**src/rtl/pipe_hazard_if.sv**
```systemverilog
// Hazard-control bundle between the 5-stage pipeline datapath and its
// hazard controller. master = datapath side, slave = controller side.
interface pipe_hazard_if #(
  parameter int REG_AW = 5
);
  logic [REG_AW-1:0] rs1_d, rs2_d;
  logic [REG_AW-1:0] rs1_e, rs2_e, rd_e;
  logic              resultsrc_e0, pcsrc_e, mc_start_e;
  logic [REG_AW-1:0] rd_m, rd_w;
  logic              regwrite_m, regwrite_w;
  logic              stall_f, stall_d, stall_e;
  logic              flush_d, flush_e, flush_m;
  logic [1:0]        forward_a_e, forward_b_e;
  logic              mc_busy;

  modport master (
    output rs1_d, rs2_d, rs1_e, rs2_e, rd_e, resultsrc_e0, pcsrc_e,
           mc_start_e, rd_m, regwrite_m, rd_w, regwrite_w,
    input  stall_f, stall_d, stall_e, flush_d, flush_e, flush_m,
           forward_a_e, forward_b_e, mc_busy
  );

  modport slave (
    input  rs1_d, rs2_d, rs1_e, rs2_e, rd_e, resultsrc_e0, pcsrc_e,
           mc_start_e, rd_m, regwrite_m, rd_w, regwrite_w,
    output stall_f, stall_d, stall_e, flush_d, flush_e, flush_m,
           forward_a_e, forward_b_e, mc_busy
  );
endinterface

```
**src/rtl/pipe_hazard_ctrl.sv**
```systemverilog
// Hazard/sequencing controller for the 5-stage pipeline: EX forwarding
// selects, load-use stall, branch flush and a hold FSM for multi-cycle
// EX ops. Everything is combinational except the FSM state and counter.
module pipe_hazard_ctrl #(
  parameter int MC_LAT = 4,   // cycles an mc op spends in EX, 2..16
  parameter int REG_AW = 5
) (
  input  logic         clk,
  input  logic         reset,
  pipe_hazard_if.slave hz
);

  localparam logic [REG_AW-1:0] X0     = '0;
  localparam logic [3:0]        CNT_LD = 4'(MC_LAT - 2);

  typedef enum logic {IDLE, BUSY} state_t;

  state_t     state, state_nxt;
  logic [3:0] cnt, cnt_nxt;
  logic       mc_stall, lwstall;

  // MEM result beats WB result; x0 is never forwarded
  function automatic logic [1:0] fwd_sel(
    input logic [REG_AW-1:0] rs,
    input logic [REG_AW-1:0] rd_m, input logic we_m,
    input logic [REG_AW-1:0] rd_w, input logic we_w
  );
    if (we_m && rd_m != X0 && rd_m == rs)      return 2'b10;
    else if (we_w && rd_w != X0 && rd_w == rs) return 2'b01;
    else                                       return 2'b00;
  endfunction

  // FSM state and countdown register
  always_ff @(posedge clk) begin
    if (reset) begin
      state <= IDLE;
      cnt   <= '0;
    end else begin
      state <= state_nxt;
      cnt   <= cnt_nxt;
    end
  end

  // FSM next state: hold id_ex until the mc op has been in EX MC_LAT cycles
  always_comb begin
    state_nxt = state;
    cnt_nxt   = cnt;
    mc_stall  = 1'b0;
    case (state)
      IDLE: if (hz.mc_start_e) begin
        mc_stall  = 1'b1;
        state_nxt = BUSY;
        cnt_nxt   = CNT_LD;
      end
      BUSY: if (cnt != 4'd0) begin
        mc_stall = 1'b1;
        cnt_nxt  = cnt - 4'd1;
      end else begin
        state_nxt = IDLE;   // release cycle: id_ex advances on this edge
      end
      default: state_nxt = IDLE;
    endcase
  end

  assign lwstall = hz.resultsrc_e0 && hz.rd_e != X0 &&
                   (hz.rd_e == hz.rs1_d || hz.rd_e == hz.rs2_d);

  assign hz.mc_busy = (state == BUSY);

  // Pipeline controls; reset forces bubbles everywhere and no stalls
  always_comb begin
    hz.stall_f     = 1'b0;
    hz.stall_d     = 1'b0;
    hz.stall_e     = 1'b0;
    hz.flush_d     = 1'b1;
    hz.flush_e     = 1'b1;
    hz.flush_m     = 1'b1;
    hz.forward_a_e = 2'b00;
    hz.forward_b_e = 2'b00;
    if (!reset) begin
      hz.stall_f     = lwstall | mc_stall;
      hz.stall_d     = lwstall | mc_stall;
      hz.stall_e     = mc_stall;
      hz.flush_m     = mc_stall;
      hz.flush_d     = hz.pcsrc_e;
      // a held id_ex must never be cleared
      hz.flush_e     = (lwstall | hz.pcsrc_e) & ~mc_stall;
      hz.forward_a_e = fwd_sel(hz.rs1_e, hz.rd_m, hz.regwrite_m,
                               hz.rd_w, hz.regwrite_w);
      hz.forward_b_e = fwd_sel(hz.rs2_e, hz.rd_m, hz.regwrite_m,
                               hz.rd_w, hz.regwrite_w);
    end
  end

endmodule
```
**src/flat_wrapper.sv**
```systemverilog
// flat-port wrapper written by rule: the top's interface ports become plain ports
module pipe_hazard_ctrl_flat 
#(
  parameter int MC_LAT = 4,                                         
  parameter int REG_AW = 5
)
  (clk, reset, hz_rs1_d, hz_rs2_d, hz_rs1_e, hz_rs2_e, hz_rd_e, hz_resultsrc_e0, hz_pcsrc_e, hz_mc_start_e, hz_rd_m, hz_regwrite_m, hz_rd_w, hz_regwrite_w, hz_stall_f, hz_stall_d, hz_stall_e, hz_flush_d, hz_flush_e, hz_flush_m, hz_forward_a_e, hz_forward_b_e, hz_mc_busy);
  pipe_hazard_if #(.REG_AW(REG_AW)) hz_i ();
  input  logic clk;
  input  logic reset;
  input wire logic [$bits(hz_i.rs1_d)-1:0] hz_rs1_d;
  input wire logic [$bits(hz_i.rs2_d)-1:0] hz_rs2_d;
  input wire logic [$bits(hz_i.rs1_e)-1:0] hz_rs1_e;
  input wire logic [$bits(hz_i.rs2_e)-1:0] hz_rs2_e;
  input wire logic [$bits(hz_i.rd_e)-1:0] hz_rd_e;
  input wire logic [$bits(hz_i.resultsrc_e0)-1:0] hz_resultsrc_e0;
  input wire logic [$bits(hz_i.pcsrc_e)-1:0] hz_pcsrc_e;
  input wire logic [$bits(hz_i.mc_start_e)-1:0] hz_mc_start_e;
  input wire logic [$bits(hz_i.rd_m)-1:0] hz_rd_m;
  input wire logic [$bits(hz_i.regwrite_m)-1:0] hz_regwrite_m;
  input wire logic [$bits(hz_i.rd_w)-1:0] hz_rd_w;
  input wire logic [$bits(hz_i.regwrite_w)-1:0] hz_regwrite_w;
  output wire logic [$bits(hz_i.stall_f)-1:0] hz_stall_f;
  output wire logic [$bits(hz_i.stall_d)-1:0] hz_stall_d;
  output wire logic [$bits(hz_i.stall_e)-1:0] hz_stall_e;
  output wire logic [$bits(hz_i.flush_d)-1:0] hz_flush_d;
  output wire logic [$bits(hz_i.flush_e)-1:0] hz_flush_e;
  output wire logic [$bits(hz_i.flush_m)-1:0] hz_flush_m;
  output wire logic [$bits(hz_i.forward_a_e)-1:0] hz_forward_a_e;
  output wire logic [$bits(hz_i.forward_b_e)-1:0] hz_forward_b_e;
  output wire logic [$bits(hz_i.mc_busy)-1:0] hz_mc_busy;
  assign hz_i.rs1_d = hz_rs1_d;
  assign hz_i.rs2_d = hz_rs2_d;
  assign hz_i.rs1_e = hz_rs1_e;
  assign hz_i.rs2_e = hz_rs2_e;
  assign hz_i.rd_e = hz_rd_e;
  assign hz_i.resultsrc_e0 = hz_resultsrc_e0;
  assign hz_i.pcsrc_e = hz_pcsrc_e;
  assign hz_i.mc_start_e = hz_mc_start_e;
  assign hz_i.rd_m = hz_rd_m;
  assign hz_i.regwrite_m = hz_regwrite_m;
  assign hz_i.rd_w = hz_rd_w;
  assign hz_i.regwrite_w = hz_regwrite_w;
  assign hz_stall_f = hz_i.stall_f;
  assign hz_stall_d = hz_i.stall_d;
  assign hz_stall_e = hz_i.stall_e;
  assign hz_flush_d = hz_i.flush_d;
  assign hz_flush_e = hz_i.flush_e;
  assign hz_flush_m = hz_i.flush_m;
  assign hz_forward_a_e = hz_i.forward_a_e;
  assign hz_forward_b_e = hz_i.forward_b_e;
  assign hz_mc_busy = hz_i.mc_busy;
  pipe_hazard_ctrl #(.MC_LAT(MC_LAT), .REG_AW(REG_AW)) u_core (.clk(clk), .reset(reset), .hz(hz_i));
endmodule
```
**config.mk**
```make
export PLATFORM = asap7
export DESIGN_NAME = pipe_hazard_ctrl_flat
export DESIGN_NICKNAME = d
export VERILOG_FILES = /design/src/rtl/pipe_hazard_if.sv /design/src/rtl/pipe_hazard_ctrl.sv /design/src/flat_wrapper.sv
export SDC_FILE = /design/constraint.sdc
export NUM_CORES = 1
export LEC_CHECK = 0
export BUFFER_PORTS_ARGS = -buffer_cell BUFx2_ASAP7_75t_R
export CAP_MARGIN = 15
export CORE_MARGIN = 1
export CORE_UTILIZATION = 48
export CORNER = BC
export CTS_CLUSTER_DIAMETER = 40
export DETAILED_ROUTE_END_ITERATION = 7
export PLACE_DENSITY = 0.86
export SLEW_MARGIN = 20
export SYNTH_ARGS = -nofsm -noshare
export SYNTH_HDL_FRONTEND = slang
export SYNTH_SLANG_ARGS = --single-unit
```
**constraint.sdc**
```tcl
# times in ps, capacitances in fF
create_clock -name clk -period 310 [get_ports clk]
set_input_delay 62 -clock clk [delete_from_list [all_inputs] [get_ports clk]]
set_output_delay 62 -clock clk [all_outputs]
set_load 1 [all_outputs]
```
**asap7_excerpts/config.mk**
```make
# Excerpt of asap7/config.mk
# The design's config.mk overrides what is set with ?=.
export DONT_USE_CELLS          = *x1p*_ASAP7* *xp*_ASAP7*
export DONT_USE_CELLS          += SDF* ICG*
export MIN_ROUTING_LAYER       ?= M2
export MIN_CLK_ROUTING_LAYER   ?= M4
export MAX_ROUTING_LAYER       ?= M7
```
**asap7_excerpts/tech.lef**
```lef
# Excerpt of asap7/lef/asap7_tech_1x_201209.lef
LAYER M1
  TYPE ROUTING ;
  DIRECTION VERTICAL ;
  PITCH 0.036 ;
  WIDTH 0.018 ;
END M1
LAYER M2
  TYPE ROUTING ;
  DIRECTION HORIZONTAL ;
  WIDTH 0.018 ;
  PITCH 0.045 0.036 ;
END M2
LAYER M3
  TYPE ROUTING ;
  DIRECTION VERTICAL ;
  PITCH 0.036 ;
  WIDTH 0.018 ;
END M3
LAYER M4
  TYPE ROUTING ;
  DIRECTION HORIZONTAL ;
  PITCH 0.048 ;
  WIDTH 0.024 ;
END M4
LAYER M5
  TYPE ROUTING ;
  DIRECTION VERTICAL ;
  PITCH 0.048 ;
  WIDTH 0.024 ;
END M5
LAYER M6
  TYPE ROUTING ;
  DIRECTION HORIZONTAL ;
  PITCH 0.064 ;
  WIDTH 0.032 ;
END M6
LAYER M7
  TYPE ROUTING ;
  DIRECTION VERTICAL ;
  PITCH 0.064 ;
  WIDTH 0.032 ;
  TYPE ROUTING ;
  DIRECTION VERTICAL ;
END M7
# Excerpt of asap7/lef/asap7sc7p5t_28_R_1x_220121a.lef
SITE asap7sc7p5t
  CLASS CORE ;
  SIZE 0.054 BY 0.270 ;
END asap7sc7p5t
```
**asap7_excerpts/setRC.tcl**
```tcl
# Excerpt of asap7/setRC.tcl
# Resistance in kohm and capacitance in fF, per um of wire. Final timing uses extracted values instead.
set_layer_rc -layer M2 -resistance 4.62311E-02 -capacitance 1.84542E-01
set_layer_rc -layer M3 -resistance 3.63251E-02 -capacitance 1.53955E-01
set_layer_rc -layer M4 -resistance 2.03083E-02 -capacitance 1.89434E-01
set_layer_rc -layer M5 -resistance 1.93005E-02 -capacitance 1.71593E-01
set_layer_rc -layer M6 -resistance 1.18619E-02 -capacitance 1.76146E-01
set_layer_rc -layer M7 -resistance 1.25311E-02 -capacitance 1.47030E-01
set_wire_rc -signal -resistance 3.23151E-02 -capacitance 1.73323E-01
set_wire_rc -clock -resistance 5.13971E-02 -capacitance 1.44549E-01
```
**asap7_excerpts/cells.lib**
```liberty
/* Parts of the Liberty data used for synthesis and timing (excerpt, values as in the source). It
   holds, for a selection of cell families, the type with the most total area after synthesis of run
   1. It also covers part of the worst setup path after synthesis of run 1. Some of that path's arcs
   have their delay table, with only the index points near the path's slews and loads. Where several
   tables fit an arc's edges, the slowest sets its delay; tables that set no delay on this path are
   left out. All files have the units and conditions of the first. Other cells, attributes and
   tables are omitted. */
/* asap7/lib/NLDM/asap7sc7p5t_AO_RVT_FF_nldm_211120.lib.gz */
library (asap7sc7p5t_AO_RVT_FF_nldm_211120) {
  delay_model : table_lookup;
  capacitive_load_unit (1,ff);
  leakage_power_unit : "1pW";
  time_unit : "1ps";
  voltage_unit : "1V";
  nom_temperature : 0;
  nom_voltage : 0.77;
  operating_conditions (PVT_0P77V_0C) {
    process : 1;
    temperature : 0;
    voltage : 0.77;
  }
  lu_table_template (delay_template_7x7_x1) {
    variable_1 : input_net_transition;
    variable_2 : total_output_net_capacitance;
  }
  cell (AO21x1_ASAP7_75t_R) {
    area : 0.08748;
    pin (Y) {
      direction : output;
      function : "(A1 * A2) + (B)";
      timing () {
        related_pin : "A1";
        timing_sense : positive_unate;
        timing_type : combinational;
        cell_fall (delay_template_7x7_x1) {
          index_1 ("10, 20");
          index_2 ("1.44, 2.88");
          values ( \
            "17.9323, 21.7202", \
            "20.8265, 24.6215" \
          );
        }
      }
    }
    pin (A1) {
      direction : input;
      capacitance : 0.620008;
    }
    pin (A2) {
      direction : input;
      capacitance : 0.634173;
    }
    pin (B) {
      direction : input;
      capacitance : 0.634463;
    }
  }
}
/* asap7/lib/NLDM/asap7sc7p5t_INVBUF_RVT_FF_nldm_220122.lib.gz */
library (asap7sc7p5t_INVBUF_RVT_FF_nldm_211120) {
  lu_table_template (delay_template_7x7_x1) {
    variable_1 : input_net_transition;
    variable_2 : total_output_net_capacitance;
  }
  cell (BUFx2_ASAP7_75t_R) {
    area : 0.0729;
    pin (Y) {
      direction : output;
      function : "A";
      timing () {
        related_pin : "A";
        timing_sense : positive_unate;
        timing_type : combinational;
        cell_rise (delay_template_7x7_x1) {
          index_1 ("5, 10, 20, 40");
          index_2 ("1.44, 2.88");
          values ( \
            "12.833, 15.1458", \
            "14.375, 16.6819", \
            "17.1077, 19.4002", \
            "20.8177, 23.184" \
          );
        }
      }
    }
    pin (A) {
      direction : input;
      capacitance : 0.577042;
    }
  }
}
/* asap7/lib/NLDM/asap7sc7p5t_SIMPLE_RVT_FF_nldm_211120.lib.gz */
library (asap7sc7p5t_SIMPLE_RVT_FF_nldm_250407) {
  lu_table_template (delay_template_7x7) {
    variable_1 : input_net_transition;
    variable_2 : total_output_net_capacitance;
  }
  cell (NAND2x1_ASAP7_75t_R) {
    area : 0.08748;
    cell_leakage_power : 73.0228;
    leakage_power () {
      value : 73.0228;
    }
    pin (Y) {
      direction : output;
      function : "(!A) + (!B)";
    }
    pin (A) {
      direction : input;
      capacitance : 1.07898;
    }
    pin (B) {
      direction : input;
      capacitance : 1.08055;
    }
  }
  cell (NOR2x1_ASAP7_75t_R) {
    area : 0.08748;
    cell_leakage_power : 45.8729;
    leakage_power () {
      value : 45.8729;
    }
    pin (Y) {
      direction : output;
      function : "(!A * !B)";
    }
    pin (A) {
      direction : input;
      capacitance : 1.08944;
    }
    pin (B) {
      direction : input;
      capacitance : 1.10419;
    }
  }
  cell (OR5x1_ASAP7_75t_R) {
    area : 0.11664;
    cell_leakage_power : 60.5018;
    leakage_power () {
      value : 60.5018;
    }
    pin (Y) {
      direction : output;
      function : "(A) + (B) + (C) + (D) + (E)";
      timing () {
        related_pin : "E";
        timing_sense : positive_unate;
        timing_type : combinational;
        cell_fall (delay_template_7x7) {
          index_1 ("5, 10, 20");
          index_2 ("0.72, 1.44");
          values ( \
            "31.5083, 34.6834", \
            "32.3439, 35.5111", \
            "33.7983, 36.968" \
          );
        }
      }
    }
    pin (A) {
      direction : input;
      capacitance : 0.56734;
    }
    pin (B) {
      direction : input;
      capacitance : 0.522478;
    }
    pin (C) {
      direction : input;
      capacitance : 0.520474;
    }
    pin (D) {
      direction : input;
      capacitance : 0.52088;
    }
    pin (E) {
      direction : input;
      capacitance : 0.561649;
    }
  }
  cell (XOR2x2_ASAP7_75t_R) {
    area : 0.16038;
    cell_leakage_power : 157.72;
    leakage_power () {
      value : 157.72;
    }
    pin (Y) {
      direction : output;
      function : "(A * !B) + (!A * B)";
      timing () {
        related_pin : "B";
        timing_sense : negative_unate;
        timing_type : combinational;
        when : "A";
        cell_fall (delay_template_7x7) {
          index_1 ("5, 10");
          index_2 ("1.44, 2.88, 5.76");
          values ( \
            "19.3111, 21.4655, 25.1943", \
            "20.2357, 22.3915, 26.12" \
          );
        }
      }
    }
    pin (A) {
      direction : input;
      capacitance : 0.995826;
    }
    pin (B) {
      direction : input;
      capacitance : 1.08174;
    }
  }
}
/* asap7/lib/NLDM/asap7sc7p5t_SEQ_RVT_FF_nldm_220123.lib */
library (asap7sc7p5t_SEQ_RVT_FF_nldm_220123) {
  cell (DFFHQNx1_ASAP7_75t_R) {
    area : 0.2916;
    leakage_power () {
      value : 150.698;
    }
    pin (QN) {
      direction : output;
      function : "IQN";
    }
    pin (CLK) {
      direction : input;
      capacitance : 0.52201;
    }
    pin (D) {
      direction : input;
      capacitance : 0.62135;
    }
    ff (IQN,IQNN) {
      clocked_on : "CLK";
      next_state : "!D";
    }
  }
}
```
## Cells and area after synthesis of run 1, for the excerpt's cell types

Instances and area:

| cell | number | area (um^2) |
|---|---|---|
| XOR2x2 | 20 | 3.208 |
| DFFHQNx1 | 5 | 1.458 |
| OR5x1 | 5 | 0.583 |
| NAND2x1 | 4 | 0.350 |
| NOR2x1 | 4 | 0.350 |
| AO21x1 | 3 | 0.262 |
| BUFx2 | 1 | 0.073 |
| other types (19) | 42 | 4.797 |
| all cells | 84 | 11.081 |

## Slew, load and delay along the worst setup path after synthesis of run 1

Ideal clock, no wire load.

| launch | value |
|---|---|
| kind | input -> output |
| input arrival | 62.0 ps |

Arcs:

| cell | arc | edge in and out | slew at the input (ps) | load capacitance (fF) | cell delay (ps) | arrival at the output (ps) |
|---|---|---|---|---|---|---|
| XOR2x2 | B->Y | rise->fall | 0.0 | 0.56 | 17.1 | 79.1 |
| OR5x1 | E->Y | fall->fall | 6.4 | 0.61 | 31.3 | 110.3 |
| AO21x1 | A1->Y | fall->fall | 10.7 | 2.18 | 20.1 | 130.4 |
| AOI21x1 | A2->Y | fall->rise | 14.0 | 1.58 | 11.9 | 142.3 |
| BUFx2 | A->Y | rise->rise | 16.6 | 1.00 | 15.5 | 157.8 |

| at the end point | value |
|---|---|
| arrival time | 157.8 ps |
| data required time | 248.0 ps |
| setup slack | 90.2 ps |

==> results_dict.tcl, run 1 <==
set metrics [dict create \
    maxSlewHeadroom_pct 84.8 \
    holdWs_ps 39.9 \
    status "complete, no violations" \
    gp_congestion 0.504 \
    syn_nets 126 \
    die_w_um 6.80 \
    slew_viol_final 0 \
    ys_seq_area_share_pct 13.2 \
    cts_hold_buf 0 \
    io-pin-count 53 \
    ir_drop_uv 2490 \
    grt_first_pass_wirelength_um 409 \
    worstMarginPinSlew_ps 48.6 \
    setup_viol 0 \
    fill_cells 119 \
    crit_type "in2out" \
    clock_latency_ps 27 \
    pwr_density_cell_mw_per_mm2 7600 \
    period_share_pct 78.3 \
    vias 996 \
    tns_ps 0 \
    ys.flop_type "DFFHQNx1" \
    finalNonFillerCells 171 \
    wire_per_inst_um 1.50 \
    cts.clk_slew.worst_paths_ps 10 \
    grt_overflow 0 \
    nets 180 \
    synth.distinct_cells 26 \
    grt_pass1_vias 1064 \
    drt_first_pass_iters 2 \
    critPathLaunchType "primary input" \
    seq_area_sq_um 1.46 \
    dieArea_sq_um 46.3 \
    die_h_um 6.80 \
    antenna_left 0 \
    drive_above_1_share_pct 69.3 \
    postSynth.asyncResetShare_pct 0 \
    vias_per_cell 5.82 \
    worstPathArrival_ps 181 \
    final-hold-violation-count 0 \
    crit_path_max_fanout 8 \
    cp.required_ps 248 \
    cts_htree_levels 1 \
    num_rows 17 \
    clockBufferDepth 2 \
    cts.repair.resized 0 \
    start_util_pct 50.8 \
    area_delta_synth_final_pct 43.0 \
    reg2reg_setup_slack_ps 156 \
    cap_violations 0 \
    grt_max_degree 9 \
    io_buffers 52 \
    max_freq_ghz 4.12 \
    layout_min_cycle_time_ps 243 \
    power_leakage_nw 10.9 \
    fin_skew_ps 1.02 \
    core_sq_um 21.8 \
    synth.avg_cell_area_sq_um 0.132 \
    diodes 0 \
    syn_inst 84 \
    grt_use_total_pct 7.20 \
    m2Wirelength_um 72 \
    drc 0 \
    hold_class "reg2reg" \
    cts_tree "done" \
    cp_slowest_cell "AND3x1" \
    route.m3.wl_um 119 \
    crit_path_cell_trace "BUFx2 > INVx1 > AND3x1 > AND4x1 > AND4x1 > BUFx2" \
    dp_cells 167 \
    multi_input_area_sq_um 9.08 \
    wl_m4_um 32 \
    cts_inserted_buffers 3 \
    syn-cell-area_sq_um 11.1 \
    post-cts-setup-buffers 0 \
    cts-root-buf "BUFx2" \
    clock-sinks 5 \
    end_kind "output pin" \
    crit_path_max_incr_delay_ps 23 \
    yosysWarnings 1 \
    grt_setup_unrepaired "false" \
    finalWirelength_um 256 \
    dp_hpwl_um 238 \
    drt_iter0_markers 11 \
    synth.ff_latch_count 5 \
]
## stage by stage
stage	util [%]	setup slack [ps]	total power [mW]	cell area, sq um
after floorplan	-	90.2	0.0725	11.1
after global placement	71.3	69.9	0.0927	15.6
after detailed placement	71.3	67.6	0.0934	15.6
after CTS	72.7	67.3	0.121	15.8
after global routing	72.7	63.1	0.124	15.8
final	72.7	67.2	0.120	15.8
## worst paths after layout
| path | startpoint | end | cells past startpoint |
|---|---|---|---|
| hold / removal | u_core.cnt[3]$_SDFFE_PP0P_ | u_core.cnt[3]$_SDFFE_PP0P_ | 1 |
| hold reg to reg | u_core.cnt[3]$_SDFFE_PP0P_ | u_core.cnt[3]$_SDFFE_PP0P_ | 1 |
| setup / recovery | reset | hz_forward_b_e[0] | 6 |
| setup reg to reg | u_core.cnt[0]$_SDFFE_PP0P_ | u_core.cnt[1]$_SDFFE_PP0P_ | 4 |
## cells in the final DEF (no fill, tap or decap), drive strengths merged
cell / n
OA211: 3
OA21: 2
AND3: 3
OR3: 4
AOI211: 1
INV: 5
OR4: 2
DFFHQN: 5
OR2: 1
XOR2: 20
NAND3: 1
AO21: 3
OR5: 5
NOR2: 4
NAND2: 5
AOI21: 2
AND4: 3
AND5: 1
XNOR2: 10
OAI21: 1
BUF: 56
## synthesized netlist by cell type (all sizes together) (2+ instances only)
library cell / number / area share [%]
AOI21: 2 / 2.1
OR4: 2 / 1.8
XNOR2: 10 / 14
INV: 5 / 2.1
AO21: 3 / 2.4
AND3: 3 / 2.4
OA211: 3 / 3.2
OR3: 4 / 3.2
AND4: 3 / 2.9
NOR2: 4 / 3.2
XOR2: 20 / 29
DFFHQN: 5 / 13
BUF: 3 / 2.8
NAND2: 5 / 4.5
OA21: 2 / 1.8
OR5: 5 / 5.3
## report_power, final
group          switching (mW)  total [mW]  internal [mW]
sequential            0.00299      0.0297         0.0267
clock                  0.0108      0.0277         0.0169
combinational          0.0232      0.0630         0.0399
## final cells by class
type                    instances  share of cell area (%)
flip-flops and latches          5                    9.20
well taps                      34                    6.26
repair buffers                 52                    23.9
inverters                       5                    1.47
multi-input cells              71                    57.3
clock buffers                   4                    1.84
## registers in the layout, summed over array words and instances, names as in the netlist
| signal | count |
|---|---|
| u_core.cnt | 4 |
| u_core.hz.mc_busy | 1 |
## worst max-delay path, delay by kind of cell
family | cells | cell delay [ps]
buffers and inverters | 3 | 52
and+or+nand+nor | 3 | 66
## logic make-up after synthesis
kind of cell	count (synthesis)	share of synthesized area, %
buffers and inverters	8	4.87
AND/OR/NAND/NOR	29	26.4
XOR/XNOR	30	43.4
AO/OA/AOI/OAI	12	12.1
flip-flops	5	13.2
## metal layers
| layer | track usage (%) | vias to the layer above | part of all wire (%) |
|---|---|---|---|
| M7 | 0 | - | 0 |
| M6 | 0 | 0 | 0 |
| M5 | 4.78 | 0 | 13 |
| M4 | 4.39 | 36 | 13 |
| M3 | 13.9 | 79 | 46 |
| M2 | 12.5 | 480 | 28 |
| M1 | - | 401 | - |
No activity file was read; power rests on OpenSTA's default activity.
==> inputs of run 2 (changes only) <==
--- a/config.mk
+++ b/config.mk
@@ -5,14 +5,15 @@
 export SDC_FILE = /design/constraint.sdc
 export NUM_CORES = 1
 export LEC_CHECK = 0
+export ABC_AREA = 1
 export BUFFER_PORTS_ARGS = -buffer_cell BUFx2_ASAP7_75t_R
 export CAP_MARGIN = 15
 export CORE_MARGIN = 1
-export CORE_UTILIZATION = 48
+export CORE_UTILIZATION = 42
 export CORNER = BC
 export CTS_CLUSTER_DIAMETER = 40
 export DETAILED_ROUTE_END_ITERATION = 7
-export PLACE_DENSITY = 0.86
+export PLACE_DENSITY = 0.78
 export SLEW_MARGIN = 20
 export SYNTH_ARGS = -nofsm -noshare
 export SYNTH_HDL_FRONTEND = slang
==> constraint.sdc (replaced) <==
# times in ps, capacitances in fF
create_clock -name clk -period 220 [get_ports clk]
set_input_delay 44 -clock clk [delete_from_list [all_inputs] [get_ports clk]]
set_output_delay 44 -clock clk [all_outputs]
set_load 1 [all_outputs]
==> results_dict.tcl, run 2 <==
set metrics [dict create \
    status "complete, no violations" \
    syn-cell-area_sq_um 12.7 \
    ys.flop_type "DFFHQNx1" \
    die_w_um 7.50 \
    dp_hpwl_um 250 \
    pwr-share-comb_pct 57.4 \
    layout_min_cycle_time_ps 214 \
    drt_first_pass_iters 2 \
    synthAdderAreaFrac_pct 0 \
    ys_top_cells_by_count "XNOR2x2 (24), NOR2x1 (11), INVx1 (8)" \
    m2Wirelength_um 80 \
    worstMarginPinSlew_ps 35.4 \
    layout_common_cells "BUFx2 (56), XNOR2x2 (24), NOR2x1 (11)" \
    synth_compound_area_share_pct 13.0 \
    synthTopCellsByArea "XNOR2x2 (30%), DFFHQNx1 (11%), NOR2x1 (7.6%), XOR2x2 (7.6%), AOI21x1 (6.4%)" \
    fin_skew_ps 0.951 \
    power.switching_mw 0.0617 \
    clock_latency_ps 27 \
    crit_path_max_fanout 5 \
    clockPowerShare_pct 21.2 \
    fin_ws_ps 6.29 \
    maxSlewHeadroom_pct 88.9 \
    diodes 0 \
    syn_inst 101 \
    area_delta_synth_final_pct 43.9 \
    cts.clk_slew.worst_paths_ps 10 \
    grt_pass1_vias 1164 \
    power_leakage_nw 12.8 \
    synth_top_area_share_pct 30.3 \
    synth_simple_gate_area_share_pct 33.1 \
    grt_overflow 0 \
    gp_congestion 0.475 \
    die_h_um 7.50 \
    cts_inserted_buffers 3 \
    drc 0 \
    synth_comb_area_leader "XOR/XNOR gates" \
    wire_per_inst_um 1.37 \
    period_share_pct 97.1 \
    num_rows 20 \
    grt_use_total_pct 6.21 \
    antenna_left 0 \
    yosysTopAreaCell "XNOR2x2" \
    cts_tree "done" \
    postSynth.asyncResetShare_pct 0 \
    route.m3.wl_um 130 \
    power_frac_seq_pct 21.5 \
    dieArea_sq_um 56.2 \
    io_buffers 52 \
    fill_cells 159 \
    synth.ff_latch_count 5 \
    io-pin-count 53 \
    slew_viol_final 0 \
    pwr_density_cell_mw_per_mm2 10300 \
    crit_type "reg2out" \
    finalWirelength_um 275 \
    synth.distinct_cells 22 \
    internal_power_mw 0.126 \
    tns_ps 0 \
    clockBufferDepth 2 \
    sw_frac_of_total_pct 32.8 \
    wl_m4_um 35 \
    cp.required_ps 176 \
    grt_first_pass_wirelength_um 454 \
    syn_nets 143 \
    setup_viol 0 \
    worstPathArrival_ps 170 \
    end_kind "output pin" \
    max_freq_ghz 4.68 \
    ys_seq_area_share_pct 11.5 \
    synth_xor_area_share_pct 37.9 \
    largest_reg_flops 4 \
    cts_htree_levels 1 \
    drt_iter0_markers 9 \
    holdWs_ps 33.3 \
    layout_commonest_cell "BUFx2" \
    ir_drop_uv 4430 \
    synth.avg_cell_area_sq_um 0.126 \
    yosys.cell_count.top_type "XNOR2x2" \
    critPathLaunchType "register" \
    clock-sinks 5 \
    nets 204 \
    vias 1021 \
    grt_max_degree 9 \
    yosysWarnings 1 \
    cts-root-buf "BUFx2" \
    pre_cts_slack_ps 26.6 \
    vias_per_cell 5.08 \
    cap_violations 0 \
    drive_above_1_share_pct 66.5 \
    final-hold-violation-count 0 \
    start_util_pct 43.1 \
    hold_class "in2reg" \
    core_sq_um 29.5 \
    regMostFlops "u_core.cnt" \
]
## run 2: cell count changes in the layout (fill, tap and decap cells not counted), moves of 3 or more
| cell | before | now |
|---|---|---|
| OR5x1 | 5 | 0 |
| INVx1 | 4 | 8 |
| NOR2x1 | 4 | 11 |
| AOI21x1 | 2 | 7 |
| XNOR2x2 | 10 | 24 |
| XOR2x2 | 20 | 6 |
| BUFx3 | 0 | 6 |
| AND3x1 | 3 | 6 |
| OR2x2 | 1 | 4 |
## run 2: power by group through the flow
| stage | clock network (mW) | logic [mW] | registers [mW] |
|---|---|---|---|
| CTS | 0.0395 | 0.106 | 0.0401 |
| detailed placement | 0 | 0.102 | 0.0414 |
| finish | 0.0398 | 0.108 | 0.0403 |
| floorplan | 0 | 0.0714 | 0.0411 |
| global placement | 0 | 0.101 | 0.0413 |
| global route | 0.0425 | 0.112 | 0.0404 |
## run 2: cell families (layout without fill, tap and decap cells)
kind of cell	Yosys count	count (layout)
AO/OA/AOI/OAI	15	15
XOR/XNOR	30	30
flip-flops	5	5
AND/OR/NAND/NOR	41	41
buffers and inverters	10	70
## run 2: layout make-up
type | instances | area (sq um) | area share, %
clock buffer | 4 | 0.292 | 1.60
inverter | 8 | 0.350 | 1.92
multi-input combinational | 86 | 10.7 | 58.4
sequential | 5 | 1.47 | 8.07
tap | 40 | 1.17 | 6.39
timing repair buffer | 58 | 4.32 | 23.6
## run 2: worst paths after layout
path / startpoint / endpoint / slack, ps / cells past startpoint
min reg2reg: u_core.cnt[0]$_SDFFE_PP0P_ / u_core.cnt[0]$_SDFFE_PP0P_ / 54 / 3
max: u_core.cnt[1]$_SDFFE_PP0P_ / hz_stall_d / 6 / 7
max reg2reg: u_core.cnt[1]$_SDFFE_PP0P_ / u_core.cnt[1]$_SDFFE_PP0P_ / 70 / 7
min: reset / u_core.cnt[2]$_SDFFE_PP0P_ / 33 / 2
## run 2: what timing repair did
item / in CTS / in global routing
hold buffers: 0 / 0
endpoints found under the setup margin: 3 / 4
pin swaps: 1 / 2
gates resized for setup: 0 / 1
setup buffers: 3 / 3
## run 2: per-stage QoR
step / power, mW / area (sq um) / std cells / util (%)
floorplan: 0.112 / 12.7 / 101 / -
global placement: 0.142 / 17.4 / 191 / 59.2
detailed placement: 0.143 / 17.4 / 191 / 59.2
CTS: 0.185 / 18.0 / 198 / 61.0
global route: 0.195 / 18.3 / 201 / 62.0
finish: 0.188 / 18.3 / 201 / 62.0
## run 2: per-layer routing
| metal | global-route usage (%) | vias up | part of all wire [%] |
|---|---|---|---|
| M7 | 0 | - | 0 |
| M1 | - | 443 | - |
| M2 | 9.59 | 481 | 29 |
| M4 | 4.28 | 31 | 13 |
| M6 | 0 | 0 | 0 |
| M3 | 12.9 | 66 | 47 |
| M5 | 3.78 | 0 | 11 |
## run 2: critical path: stages, from the launching register on
cell and delay [ps]:
DFFHQNx1 40, AND2x4 21, NAND2x2 11, OAI21x1 14
NAND2x2 15, INVx1 13, AOI21x1 11, BUFx2 16
==> inputs of run 3 (changes only) <==
--- a/config.mk
+++ b/config.mk
@@ -8,12 +8,14 @@
 export ABC_AREA = 1
 export BUFFER_PORTS_ARGS = -buffer_cell BUFx2_ASAP7_75t_R
 export CAP_MARGIN = 15
+export CELL_PAD_IN_SITES_DETAIL_PLACEMENT = 1
+export CELL_PAD_IN_SITES_GLOBAL_PLACEMENT = 2
 export CORE_MARGIN = 1
-export CORE_UTILIZATION = 42
+export CORE_UTILIZATION = 24
 export CORNER = BC
 export CTS_CLUSTER_DIAMETER = 40
 export DETAILED_ROUTE_END_ITERATION = 7
-export PLACE_DENSITY = 0.78
+export PLACE_DENSITY_LB_ADDON = 0.1
 export SLEW_MARGIN = 20
 export SYNTH_ARGS = -nofsm -noshare
 export SYNTH_HDL_FRONTEND = slang
==> results_dict.tcl, run 3 (synthesis results as in run 2) <==
set metrics [dict create \
    period_share_pct 96.4 \
    cts_tree "done" \
    cp.required_ps 176 \
    crit_family "simple AND/OR/NAND/NOR gates" \
    area_delta_synth_final_pct 46.0 \
    dieArea_sq_um 85.9 \
    max_freq_ghz 4.71 \
    grt_setup_unrepaired "false" \
    crit_path_cell_trace "AND2x4 > NAND2x2 > OAI21x1 > NAND2x2 > AND2x4 > AOI21x1 > BUFx2" \
    ir_drop_uv 1590 \
    cts-root-buf "BUFx2" \
    postLayoutCoreUtil_pct 36.5 \
    fill_cells 352 \
    drt_first_pass_iters 1 \
    crit_type "reg2out" \
    holdWs_ps 43.0 \
    wire_per_inst_um 1.46 \
    drive_above_1_share_pct 66.3 \
    final-hold-violation-count 0 \
    grt_use_total_pct 4.69 \
    layout_commonest_cell "BUFx2" \
    layout_common_cells "BUFx2 (56), XNOR2x2 (24), NOR2x1 (11)" \
    route.m3.wl_um 139 \
    grt_pass1_vias 1218 \
    cts_inserted_buffers 3 \
    tns_ps 0 \
    critPathLaunchType "register" \
    finalNonFillerCells 212 \
    regMostFlops "u_core.cnt" \
    slew_viol_final 0 \
    layout_min_cycle_time_ps 212 \
    die_h_um 9.27 \
    clock_latency_ps 26 \
    crit_cells 7 \
    crit_path_max_fanout 3 \
    seq_area_sq_um 1.46 \
    antenna_left 0 \
    reg2reg_setup_slack_ps 64 \
    power_leakage_nw 12.7 \
    num_rows 26 \
    diodes 0 \
    setup_viol 0 \
    cap_violations 0 \
    crit_path_max_incr_delay_ps 43 \
    largest_reg_flops 4 \
    vias_per_cell 5.01 \
    dp_cells 204 \
    wl_m4_um 32 \
    core_sq_um 50.8 \
    grt_overflow 0 \
    hold_class "in2reg" \
    drc 0 \
    io_buffers 52 \
    cts_hold_buf 0 \
    m2Wirelength_um 107 \
    cts.clk_slew.worst_paths_ps 9 \
    cts_htree_levels 1 \
    vias 1062 \
    path_buf_inv 1 \
    gp_congestion 0.518 \
    nets 203 \
    multi_input_area_sq_um 10.7 \
    clock-sinks 5 \
    io-pin-count 53 \
    status "complete, no violations" \
    die_w_um 9.27 \
    pwr_density_cell_mw_per_mm2 10000 \
    end_kind "output pin" \
    cp_slowest_cell "DFFHQNx1" \
    start_util_pct 25.0 \
    dp_hpwl_um 292 \
    finalWirelength_um 310 \
    worstPathArrival_ps 168 \
    worstMarginPinSlew_ps 42.0 \
    clockBufferDepth 2 \
    hold_path_depth 3 \
    fin_skew_ps 1.01 \
    grt_max_degree 8 \
    drt_iter0_markers 0 \
    maxSlewHeadroom_pct 86.9 \
    r2r_cells 7 \
    grt_first_pass_wirelength_um 504 \
]
[run 3: power breakdown]
part	leakage, nW	total [mW]	internal, mW	switching, mW
Combinational	11.7	0.107	0.0633	0.0435
Clock	0.174	0.0386	0.0238	0.0147
Sequential	0.813	0.0404	0.0376	0.00278
Total	12.7	0.186	0.125	0.0610
[run 3: area by class of cell]
class	count	area share, %
tap	52	8.19
sequential	5	7.87
multi-input combinational	86	57.6
timing repair buffer	57	22.8
inverter	8	1.97
clock buffer	4	1.57
[run 3: path summary, 6_finish.rpt]
check,start,end
worst max-delay path,u_core.cnt[1]$_SDFFE_PP0P_,hz_flush_e
worst min-delay path,reset,u_core.cnt[1]$_SDFFE_PP0P_
worst max register to register,u_core.cnt[1]$_SDFFE_PP0P_,u_core.cnt[2]$_SDFFE_PP0P_
worst min register to register,u_core.cnt[1]$_SDFFE_PP0P_,u_core.cnt[1]$_SDFFE_PP0P_
[run 3: repair_timing]
item | CTS | global route
setup buffers | 2 | 2
pin swaps | 1 | 2
resized for setup | 0 | 1
cloned | 0 | 0
setup endpoints to repair | 4 | 4
[run 3: worst register-to-register path, delay by kind of cell, from the launching register on]
family | cells | stage delay (ps)
buf+inv | 1 | 19
simple gates | 4 | 59
flops | 1 | 43
compound gates | 2 | 26
[run 3: per-layer routing]
layer  track usage, %  part of all wire, %  vias up
M6                  0                    0        0
M7                  0                    0        -
M3               8.88                   45       65
M5               3.06                  9.7        0
M4               2.88                   10       40
M1                  -                    -      441
M2               8.33                   35      516
[run 3: through the flow]
| step | setup slack, ps | power, mW | cell area, sq um |
|---|---|---|---|
| after detailed placement | 22.6 | 0.145 | 17.9 |
| after floorplan | 33.6 | 0.112 | 12.7 |
| final | 7.90 | 0.186 | 18.5 |
| after global routing | 0.782 | 0.193 | 18.5 |
| after CTS | 2.50 | 0.186 | 18.3 |
| after global placement | 25.8 | 0.144 | 17.9 |
